`config.mk`:
```
export PLATFORM = asap7
export DESIGN_NAME = cache_ctrl
export DESIGN_NICKNAME = d
export VERILOG_FILES = /design/src/rtl/cache_pkg.sv /design/src/rtl/cache_burst_cnt.sv /design/src/rtl/cache_ctrl.sv
export SDC_FILE = /design/constraint.sdc
export NUM_CORES = 1
export LEC_CHECK = 0
export BUFFER_PORTS_ARGS = -buffer_cell BUFx2_ASAP7_75t_R
export CAP_MARGIN = 20
export CORE_ASPECT_RATIO = 0.8
export CORE_UTILIZATION = 30
export CORNER = BC
export DETAILED_ROUTE_END_ITERATION = 6
export GPL_TIMING_DRIVEN = 0
export PLACE_DENSITY_LB_ADDON = 0.3
export SYNTH_ARGS = -nofsm -noshare
export SYNTH_HDL_FRONTEND = slang
export SYNTH_HIERARCHICAL = 1
export SYNTH_MINIMUM_KEEP_SIZE = 0
export SYNTH_SLANG_ARGS = --single-unit
```
`constraint.sdc`:
```
# times in ps, capacitances in fF
create_clock -name clk -period 210 [get_ports clk]
set_input_delay 21 -clock clk [delete_from_list [all_inputs] [get_ports clk]]
set_output_delay 21 -clock clk [all_outputs]
set_load 2 [all_outputs]
```
`src/rtl/cache_pkg.sv`:
```
// Shared types, field widths and address slicing for the cache sequencing FSM.
// Included by cache_ctrl and cache_burst_cnt via import cache_pkg::*.
package cache_pkg;

    localparam int AWIDTH       = 32;
    localparam int NWAYS        = 4;
    localparam int WAY_WIDTH    = 2;
    localparam int INDEX_WIDTH  = 7;
    localparam int TAG_WIDTH    = 19;
    localparam int OFFSET_WIDTH = 6;
    localparam int BEATS        = 8;
    localparam int BEAT_WIDTH   = 3;
    localparam int BASE_WIDTH   = AWIDTH - OFFSET_WIDTH;

    localparam int INDEX_LSB = OFFSET_WIDTH;
    localparam int INDEX_MSB = OFFSET_WIDTH + INDEX_WIDTH - 1;
    localparam int TAG_LSB   = INDEX_MSB + 1;
    localparam int TAG_MSB   = AWIDTH - 1;

    typedef enum logic [2:0] {
        IDLE,
        LOOKUP,
        WRITEBACK,
        REFILL,
        UPDATE,
        RESP
    } state_t;

    function automatic logic [31:0] sat_inc(input logic [31:0] v);
        return (v == '1) ? v : v + 32'd1;
    endfunction

endpackage

```
`src/rtl/cache_burst_cnt.sv`:
```
// Beat counter for writeback/refill bursts; advances on each accepted beat
// and flags the final beat of a line. Natural 3-bit wrap returns it to 0.
module cache_burst_cnt
    import cache_pkg::*;
(
    input  logic                  clk,
    input  logic                  rst_n,
    input  logic                  inc,
    output logic [BEAT_WIDTH-1:0] beat,
    output logic                  last
);

    // NOTE: sequential state always uses non-blocking assignment so every
    // flop samples pre-edge values regardless of block evaluation order.
    always_ff @(posedge clk or negedge rst_n) begin
        if (!rst_n) begin
            beat <= '0;
        end else if (inc) begin
            beat <= beat + BEAT_WIDTH'(1);
        end
    end

    assign last = (beat == BEAT_WIDTH'(BEATS - 1));

endmodule

```
`src/rtl/cache_ctrl.sv`:
```
// Load/store sequencer for the 4-way write-back, write-allocate cache arrays.
// Optional performance counters are built when CACHE_PERF_EN is defined.
module cache_ctrl
    import cache_pkg::*;
(
    input  logic                   clk,
    input  logic                   rst_n,
    input  logic                   cpu_req,
    input  logic                   cpu_we,
    input  logic [AWIDTH-1:0]      cpu_addr,
    output logic                   cpu_ready,
    output logic                   cpu_done,
    output logic                   cpu_hit,
    output logic                   arr_lookup,
    output logic [INDEX_WIDTH-1:0] arr_index,
    input  logic                   arr_hit,
    input  logic [WAY_WIDTH-1:0]   arr_hit_way,
    input  logic [WAY_WIDTH-1:0]   arr_victim_way,
    input  logic                   arr_victim_dirty,
    input  logic [TAG_WIDTH-1:0]   arr_victim_tag,
    output logic                   arr_wb_rd,
    output logic                   arr_fill_we,
    output logic [WAY_WIDTH-1:0]   arr_way,
    output logic [BEAT_WIDTH-1:0]  arr_beat,
    output logic                   arr_tag_we,
    output logic                   arr_word_we,
    output logic                   arr_lru_upd,
    output logic                   mem_rd_en,
    output logic                   mem_wr_en,
    output logic [AWIDTH-1:0]      mem_addr,
    input  logic                   mem_ack,
    output logic [31:0]            hit_cnt,
    output logic [31:0]            miss_cnt,
    output logic [31:0]            wb_cnt
);

    state_t                 state;
    logic [TAG_WIDTH-1:0]   tag_q;
    logic [INDEX_WIDTH-1:0] index_q;
    logic                   we_q;
    logic                   hit_q;
    logic [BASE_WIDTH-1:0]  base_q;
    logic                   burst_inc;
    logic                   burst_last;

    // Byte offset within the line is irrelevant to line-granular sequencing.
    logic unused_offset;
    assign unused_offset = ^cpu_addr[OFFSET_WIDTH-1:0];

    assign burst_inc = mem_ack && (state == WRITEBACK || state == REFILL);

    cache_burst_cnt u_burst_cnt (
        .clk   (clk),
        .rst_n (rst_n),
        .inc   (burst_inc),
        .beat  (arr_beat),
        .last  (burst_last)
    );

    assign cpu_ready   = (state == IDLE);
    assign arr_fill_we = (state == REFILL) && mem_ack;
    assign arr_index   = index_q;
    assign mem_addr    = {base_q, arr_beat, 3'b000};

    always_ff @(posedge clk or negedge rst_n) begin
        if (!rst_n) begin
            state       <= IDLE;
            tag_q       <= '0;
            index_q     <= '0;
            we_q        <= 1'b0;
            hit_q       <= 1'b0;
            base_q      <= '0;
            arr_way     <= '0;
            arr_lookup  <= 1'b0;
            arr_wb_rd   <= 1'b0;
            arr_tag_we  <= 1'b0;
            arr_word_we <= 1'b0;
            arr_lru_upd <= 1'b0;
            mem_rd_en   <= 1'b0;
            mem_wr_en   <= 1'b0;
            cpu_done    <= 1'b0;
            cpu_hit     <= 1'b0;
        end else begin
            arr_lookup  <= 1'b0;
            arr_tag_we  <= 1'b0;
            arr_word_we <= 1'b0;
            arr_lru_upd <= 1'b0;
            cpu_done    <= 1'b0;
            cpu_hit     <= 1'b0;
            case (state)
                IDLE: begin
                    if (cpu_req) begin
                        tag_q      <= cpu_addr[TAG_MSB:TAG_LSB];
                        index_q    <= cpu_addr[INDEX_MSB:INDEX_LSB];
                        we_q       <= cpu_we;
                        arr_lookup <= 1'b1;
                        state      <= LOOKUP;
                    end
                end
                LOOKUP: begin
                    hit_q <= arr_hit;
                    if (arr_hit) begin
                        arr_way <= arr_hit_way;
                        state   <= UPDATE;
                    end else if (arr_victim_dirty) begin
                        arr_way   <= arr_victim_way;
                        base_q    <= {arr_victim_tag, index_q};
                        mem_wr_en <= 1'b1;
                        arr_wb_rd <= 1'b1;
                        state     <= WRITEBACK;
                    end else begin
                        arr_way   <= arr_victim_way;
                        base_q    <= {tag_q, index_q};
                        mem_rd_en <= 1'b1;
                        state     <= REFILL;
                    end
                end
                WRITEBACK: begin
                    if (mem_ack && burst_last) begin
                        mem_wr_en <= 1'b0;
                        arr_wb_rd <= 1'b0;
                        mem_rd_en <= 1'b1;
                        base_q    <= {tag_q, index_q};
                        state     <= REFILL;
                    end
                end
                REFILL: begin
                    if (mem_ack && burst_last) begin
                        mem_rd_en  <= 1'b0;
                        arr_tag_we <= 1'b1;
                        state      <= UPDATE;
                    end
                end
                UPDATE: begin
                    arr_lru_upd <= 1'b1;
                    arr_word_we <= we_q;
                    state       <= RESP;
                end
                RESP: begin
                    cpu_done <= 1'b1;
                    cpu_hit  <= hit_q;
                    state    <= IDLE;
                end
                default: state <= IDLE;
            endcase
        end
    end

`ifdef CACHE_PERF_EN
    // Counters observe the single LOOKUP cycle of each access.
    always_ff @(posedge clk or negedge rst_n) begin
        if (!rst_n) begin
            hit_cnt  <= '0;
            miss_cnt <= '0;
            wb_cnt   <= '0;
        end else if (state == LOOKUP) begin
            if (arr_hit) begin
                hit_cnt <= sat_inc(hit_cnt);
            end else begin
                miss_cnt <= sat_inc(miss_cnt);
                if (arr_victim_dirty) begin
                    wb_cnt <= sat_inc(wb_cnt);
                end
            end
        end
    end
`else
    assign hit_cnt  = '0;
    assign miss_cnt = '0;
    assign wb_cnt   = '0;
`endif

endmodule

```
# After elaboration in Yosys (flattened, before gate mapping)
# Index checks and enable logic that the tools add are counted.
[classes] add_sub_neg=1 n_mux=27 n_eq_ne=12 reduce_logical=12
[ops] op="$mux 26" count=3
[ops] op="$pmux 26 s2" count=1
[ops] op="$mux 1" count=15
[ops] op="$pmux 3 s5" count=1
[ops] op="$mux 3" count=4
[ops] op="$eq 3x3->1 const B" count=3
[ops] op="$ne 2x2->1 const B" count=4
[ops] op="$eq 3x2->1 const B" count=2
[ops] op="$reduce_and 3->1" count=2
[ops] op="$reduce_and 5->1" count=1
[ops] op="$ne 2x1->1 const B" count=2
[ops] op="$reduce_and 4->1" count=1
[ops] op="$add 3x1->3 const B" count=1
[ops] op="$eq 3x1->1 const B" count=1
[ops] op="$logic_and 1x1->1" count=3
[ops] op="$logic_not 3->1" count=1
[ops] op="$pmux 1 s3" count=1
[ops] op="$reduce_bool 3->1" count=1
[ops] op="$mux 2" count=1
[ops] op="$pmux 1 s2" count=1
[ops] op="$reduce_and 2->1" count=1
[ops] op="$reduce_bool 2->1" count=1
[ops] op="$logic_or 1x1->1" count=1
[totals] regBits=70 input_bits=62 out_inout_bits=151 word_cells=68

# Depth between registers and ports, before layout
# Gate-level depths: netlist (run 1).
[logic_depth] word_depth=4 ltp_mapped=8 depth_no_buf=7

# Hierarchy
# The synthesis (run 1) kept the hierarchy.
[by_module_without_submodules] mod="cache_ctrl" seq_area_each_um2=25.398 instances=1 area_per_inst_um2=54.631 cells_each=413
[by_module_without_submodules] mod="cache_burst_cnt" seq_area_each_um2=1.137 instances=1 area_per_inst_um2=2.114 cells_each=15

# Worst setup path after synthesis (run 1)
# OpenSTA, ideal clock, no wires.
[synth_timing] kind="register -> register" start="reg u_burst_cnt.beat[0]" end="reg mem_wr_en" path_buffers=1 t_required_ps=195.3 t_arrival_ps=182.1 setup_slack_ps=13.2 stages_incl_launch_ff=8 setup_ps=14.7 synth_period_minus_slack_ps=196.8 path_cell_list="DFFASRHQNx1 -> OR3x1 -> INVx1 -> AND4x1 -> OA21x2 -> BUFx6f -> AO21x1 -> OA21x2"
[synth_via] elab_chain_len=4
[synth_lines] item="start, declared" line_no="cache_burst_cnt.sv:9" text="output logic [BEAT_WIDTH-1:0] beat,"
[synth_lines] item="start signal, assigned" line_no="cache_burst_cnt.sv:19" text="beat <= beat + BEAT_WIDTH'(1);"
[synth_lines] item="$eq 3x3->1" line_no="cache_burst_cnt.sv:23" text="assign last = (beat == BEAT_WIDTH'(BEATS - 1));"
[synth_lines] item="net burst_last" line_no="cache_ctrl.sv:44" text="logic burst_last;"
[synth_lines] item="$logic_and 1x1->1" line_no="cache_ctrl.sv:119" text="if (mem_ack && burst_last) begin"
[synth_lines] item="$ne 2x1->1 (no line)"
[synth_lines] item="$reduce_and 4->1 (no line)"
[synth_lines] item="end signal, assigned" line_no="cache_ctrl.sv:80" text="mem_wr_en <= 1'b0;"
[synth_lines] item="end signal, assigned" line_no="cache_ctrl.sv:108" text="mem_wr_en <= 1'b1;"
[synth_lines] item="end signal, assigned" line_no="cache_ctrl.sv:120" text="mem_wr_en <= 1'b0;"
[synth_lines] item="end, declared" line_no="cache_ctrl.sv:29" text="output logic mem_wr_en,"
# The timed path passes the listed nets, and every way through them passes these cells.
# A chain may end at the register's enable or synchronous reset.

# Worst setup path after layout (run 1)
[layout_timing] start="reg u_burst_cnt.beat[1]" end="reg mem_wr_en"
# The elaborated chain is that of the path after synthesis.

==> run metrics, run 1 <==
Layout Skew=2.74 ps; share of the synthesized area in the top cell type=0.468; Design Power=2.75 mW; Ant. Diodes=0; Core Region=186 um^2; synthesized area per cell=0.133 um^2; fin worst setup slack=7.45 ps; clk slew on worst S/H paths=18 ps; share of layout cells above drive strength 1=0.473; GRT Total Usage=0.0645; CTS H-Tree Depth=3; hold slack=3.27 ps; I/O pin total=213; Peak VDD IR=0.00799 V; Rows=45; power per cell area=33200 mW/mm^2; status=complete, no violations; yosys synthesis warning count=33; max-cap viol count=0; Clock Tree Buf Depth=2; synthesis-stage register bit count=70; Area Growth Syn to Fin=45.9%; Clock Tree Root=BUFx4; Worst Path Required=244 ps; Sink Count=70; Routed WL=1300 um; Final Cell Area=82.8 um^2; part of the power in registers=0.369; P_leak=42.9 nW; final hold vios=0; Die Ht=14.3 um; CP dominant cell by count=OA21x2; P_int=1.74 mW; WP buf/inv=2; Slew Viols, Final=0; Die W=17.4 um; CP Cell Sequence=OR3x1 -> INVx1 -> AND4x1 -> OA21x2 -> BUFx6f -> AO21x1 -> OA21x2; sequential area share after synthesis=0.468; drt drc=0; post-detail-place hpwl=979 um; Switch Pwr=1.01 mW; fmax=4940 MHz; Area after DPL=74.4 um^2; clock latency on the worst-skew pair=48 ps; DR vias=4432; die area=248 um^2; Tcrit/Tclk final=0.965; Synth cell types=29; Port Buffers=107; DRC violation total after the first TritonRoute iteration=84; Yosys top cell by area=DFFASRHQNx1; Mapped Area=56.7 um^2; post-place setup slack=-3.90 ps; final setup fails=0; relative slew slack=0.613; Clock Power Share=0.141; vias in the first global route=4261; ANT nets after route=0; first-pass GRT wire length=2030 um; Setup CP Type=reg2reg; gr ovfl total=0; CTS tree=done; largest net degree at the start of global routing=71; fin util=0.444; drt pass-1 iters=2; Via density=4.97; fin nets=858; critical path peak fanout=10; largest cells by area after synthesis=DFFASRHQNx1 47%, BUFx2 14%, AO21x1 5.1%, NAND2x1 4.8%, OA211x2 4.7%; min-delay worst type=in2reg; Synth Instances=428; CP top delay family=compound AO/OA/AOI/OAI gates; min Tclk post-route=203 ps; Num CTS Buffers=9; Starting Density=0.305; routability-driven placement congestion ratio=0.518; Critical Path Start Type=register; crit path DAT=237 ps; CP max-delay cell=DFFASRHQNx1; Comb pwr share=0.490; crit path capture type=register; wire per inst=1.46 um; Slew @ Worst Pin=124 ps; switching share of total power=0.366; crit-path max cell delay=48 ps
==> layer usage <==
layer	GRT usage	wire length, um	part of all wire	vias up
M2	0.129	475	0.36	2193
M7	0	0	0	-
M4	0.0350	135	0.10	136
M1	-	-	-	1800
M5	0.0327	101	0.078	0
M6	0	0	0	0
M3	0.121	590	0.45	303
==> sequential cells by signal, indices dropped and copies added, names as in the netlist <==
register	count
base_q	26
tag_q	19
cpu_hit	1
we_q	1
arr_word_we	1
state	3
arr_index	7
arr_way	2
mem_rd_en	1
arr_lookup	1
cpu_done	1
hit_q	1
arr_lru_upd	1
mem_wr_en	1
u_burst_cnt/beat	3
arr_tag_we	1
==> placed cells by master, fill, tap and decap left out, drive strengths merged <==
cell type / n
AND3: 7
TIEHI: 70
OR4: 2
XNOR2: 2
NOR2: 29
OAI21: 1
BUF: 324
OR3: 4
OR2: 1
AO21: 33
OA211: 23
AND4: 1
OA21: 15
TIELO: 99
DFFASRHQN: 70
NAND2: 32
AOI21: 20
INV: 64
AND2: 4
==> worst register-to-register path: cells and delay by family (launching register included) <==
kind / cells / stage delay [ps]
compound gates: 3 / 58
simple gates: 2 / 51
flops: 1 / 48
buf+inv: 2 / 31
==> power groups by stage <==
stage | clock (mW) | combinational (mW) | sequential, mW
global placement | 0 | 1.29 | 1.04
global route | 0.409 | 1.42 | 1.03
floorplan | 0 | 0.993 | 1.01
CTS | 0.395 | 1.35 | 1.02
finish | 0.387 | 1.34 | 1.01
detailed placement | 0 | 1.30 | 1.04
==> Yosys cell counts <==
master and instances:
XNOR2x2 1, BUFx3 3, OR4x1 2, NAND2x1 31, INVx1 57, NOR2x1 29
BUFx6f 4, AND2x2 3, AOI21x1 20, BUFx4f 3, OA21x2 15, AND4x1 1
AND2x4 1, DFFASRHQNx1 70, OA211x2 23, XNOR2x1 1, OAI21x1 1, NAND2x2 1
BUFx12f 5, AND3x2 1, OR3x1 4, INVx2 3, TIEHIx1 2, OR2x2 1
AND3x1 5, BUFx2 106, AND3x4 1, TIELOx1 1, AO21x1 33
==> cell type report <==
| type | instances | area, um^2 |
|---|---|---|
| fill | 1029 | 104 |
| tap | 90 | 2.62 |
| timing repair buffer | 191 | 14.3 |
| multi-input combinational | 174 | 17.2 |
| inverter | 60 | 2.67 |
| buffer | 121 | 10.2 |
| clock inverter | 4 | 0.321 |
| clock buffer | 12 | 1.56 |
| tie | 169 | 7.39 |
| sequential | 70 | 26.5 |
==> final timing paths <==
check,start,to,slack (ps),cells after the start
max,u_burst_cnt/beat[1],mem_wr_en,7,7
min in group asynchronous,rst_n,base_q[3],11,3
max reg2reg,u_burst_cnt/beat[1],mem_wr_en,7,7
min reg2reg,base_q[11],base_q[11],39,1
max in group asynchronous,rst_n,tag_q[14],133,4
min,cpu_req,state[0],3,3
==> repair_timing <==
| item | CTS | global route |
|---|---|---|
| endpoints found under the setup margin | 12 | 4 |
| hold endpoints to repair | 48 | 18 |
| gates resized for setup | 0 | 1 |
| hold buffers | 76 | 3 |
| setup buffers | 2 | 2 |
| pin swaps | 1 | 2 |
==> metrics by stage <==
stage / setup TNS [ps] / std cells
3_5_place_dp: -33.3 / 791
5_1_grt: -0.0273 / 891
3_3_place_gp: -22.4 / 791
2_1_floorplan: 0 / 594
6_report: 0 / 891
4_1_cts: 0 / 885
==> logic make-up (layout without fill, tap and decap cells) <==
logic type,count (synthesis),in the layout,share of synthesized area
other cells,3,169,0.00231
compound gates,92,92,0.168
simple gates,80,80,0.128
buf+inv,181,388,0.227
flops,70,70,0.468
xor+xnor,2,2,0.00591
(Power assumes the default switching activity.)
==> run 2, diff against run 1 <==
Settings changed: ABC_AREA from default to 1.
==> run 2 against run 1 <==
- combinational power is 29% higher
- core utilization is 1.3 points lower
- routed wire length up 12%
- cell area increased by 10%
- sequential power hardly changed
- synthesized cell count grew 15%
- worst setup slack better by 1.3 ps
- total power up 12%
- die area is 12% higher
- largest power group unchanged
==> run metrics, run 2 <==
WHS Path Cells=5; Tcrit/Tclk final=0.958; critical path peak fanout=10; final setup fails=0; Rows=48; sequential area share after synthesis=0.411; Peak VDD IR=0.0130 V; CTS H-Tree Depth=3; clock latency on the worst-skew pair=48 ps; count leader, synth=BUFx2; hold_sp=arr_victim_dirty; Ant. Diodes=0; DRC violation total after the first TritonRoute iteration=71; M3 WL=664 um; fin worst setup slack=8.72 ps; relative slew slack=0.826; DR vias=4830; CP Cell Sequence=INVx4 -> AND3x1 -> AND2x2 -> NAND3x2 -> BUFx4f -> NAND3x1 -> OAI21x1; post-place setup slack=-5.88 ps; top sig layer=M5; Via density=4.98; Async SR Flop Fraction=1.00; Port Buffers=107; min-delay worst type=in2reg; Critical Path Start Type=register; Worst Path Required=254 ps; Clock Tree Root=BUFx4; max-cap viol count=0; Num CTS Buffers=9; synthesized area per cell=0.132 um^2; M2 WL=558 um; Yosys top cell by area=DFFASRHQNx1; FF-to-FF path depth=7; crit path DAT=245 ps; Layout Skew=2.78 ps; wire per inst=1.51 um; flop-to-flop setup slack=9 ps; Core Region=212 um^2; Worst R2R End=base_q[4]; Sink Count=70; Mapped Area=64.6 um^2; GRT Total Usage=0.0647; most frequent cells after synthesis=106 x BUFx2, 70 x DFFASRHQNx1, 68 x INVx1, 45 x NOR2x1, 40 x NAND2x1; die area=278 um^2; crit path capture type=register; M4 Routed Length=129 um; Starting Density=0.305; Setup CP Type=reg2reg; worst reg2reg path startpoint=u_burst_cnt/beat[0]; I/O pin total=213; fmax=4970 MHz; post-detail-place hpwl=1100 um; share of layout cells above drive strength 1=0.442; largest cells by area after synthesis=DFFASRHQNx1 41%, BUFx2 12%, NAND3x1 7.2%, NOR2x1 6.1%, OAI21x1 5.8%; drt drc=0; Synth cell types=27; most frequent cells in the layout=301 x BUFx2, 99 x TIELOx1, 70 x DFFASRHQNx1, 70 x TIEHIx1, 68 x INVx1; Die W=18.4 um; Most used DFF post-synth=DFFASRHQNx1; Area Growth Syn to Fin=41.6%; CP max-delay cell=DFFASRHQNx1; setup TNS=0 ps; gr ovfl total=0; hold slack=3.08 ps; final hold vios=0; routability-driven placement congestion ratio=0.517; Slew Viols, Final=0; Most flops, register=base_q; P_leak=46.7 nW; drt pass-1 iters=4; RSZ-0062 raised after global routing=no; Area after DPL=82.5 um^2; CTS tree=done; Synth Instances=491; fin util=0.432; yosys synthesis warning count=33; Final Cell Area=91.5 um^2; min Tclk post-route=201 ps; status=complete, no violations; Clock Tree Buf Depth=2; share of the synthesized area in the top cell type=0.411; Slew @ Worst Pin=55.8 ps; fin nets=930; power per cell area=33700 mW/mm^2; Routed WL=1460 um; crit-path max cell delay=56 ps; largest net degree at the start of global routing=71; Die Ht=15.1 um; most common cell after layout, fill and taps aside=BUFx2; hold path endpoint=mem_wr_en; first-pass GRT wire length=2240 um; synthesis-stage register bit count=70; vias in the first global route=4582; ANT nets after route=0; clk slew on worst S/H paths=19 ps; max FFs per register=26
run 2: cell types whose count changed after synthesis, moves of 4 or more:
cell,previous run,this run
NOR2x1,29,45
INVx1,57,68
BUFx3,3,7
NAND2x1,31,40
OR3x1,4,0
OA211x2,23,0
BUFx6f,4,9
OAI21x1,1,32
BUFx12f,5,0
AO21x1,33,1
OA21x2,15,28
NAND3x1,0,29
run 2: worst max-delay path by stage:
| stage | from | end | slack (ps) | cells past startpoint |
|---|---|---|---|---|
| after floorplan | u_burst_cnt/beat[1] | base_q[10] | 13 | 7 |
| after global placement | u_burst_cnt/beat[1] | base_q[10] | -6 | 7 |
| after detailed placement | u_burst_cnt/beat[1] | base_q[10] | -6 | 7 |
| after CTS | u_burst_cnt/beat[1] | base_q[4] | 2 | 7 |
| after global routing | u_burst_cnt/beat[0] | base_q[10] | 0.002 | 7 |
| final | u_burst_cnt/beat[0] | base_q[4] | 9 | 7 |
run 2: critical path, delay by kind of cell (launching register included):
kind / cells / cell delay (ps)
and+or+nand+nor: 4 / 82
DFF: 1 / 56
buffers and inverters: 2 / 41
AOI/OAI and AO/OA: 1 / 10
run 2: where the power goes:
part / switching (mW) / leakage (nW) / total [mW] / internal [mW]
Combinational: 0.949 / 37.1 / 1.73 / 0.784
Clock: 0.205 / 1.30 / 0.358 / 0.153
Sequential: 0.150 / 8.28 / 0.992 / 0.842
run 2: cell type report:
cell class                 count  area [um^2]
clock buffer                  10         1.15
tap                           96         2.80
multi-input combinational    220         24.6
clock inverter                 6        0.525
buffer                       124         9.91
inverter                      74         3.48
sequential                    70         26.5
fill                        1175          121
tie                          169         7.39
timing repair buffer         200         15.1
run 2: timing repair:
item,4_1_cts,5_1_grt
gates resized for setup,0,1
endpoints found under the hold margin,50,40
endpoints found under the setup margin,20,23
setup buffers,1,2
hold buffers,83,5
pin swaps,1,0
run 2: kinds of logic (layout without fill, tap and decap cells):
kind of cell	after synthesis	after routing	synth area share
AO/OA/AOI/OAI	85	85	0.148
AND/OR/NAND/NOR	133	133	0.228
other	3	169	0.00203
XOR/XNOR	2	2	0.00519
flip-flops	70	70	0.411
buffers and inverters	198	414	0.207
run 2: metal layers:
| layer | vias to the layer above | GRT usage |
|---|---|---|
| M1 | 1982 | - |
| M2 | 2434 | 0.135 |
| M3 | 280 | 0.122 |
| M4 | 134 | 0.0305 |
| M5 | 0 | 0.0310 |
| M6 | 0 | 0 |
| M7 | - | 0 |
run 2: metrics by stage:
step                      instances  power, mW
after global placement          860       2.68
after CTS                       960       3.09
after global routing            969       3.21
after floorplan                 657       2.33
after detailed placement        860       2.68
final                           969       3.08
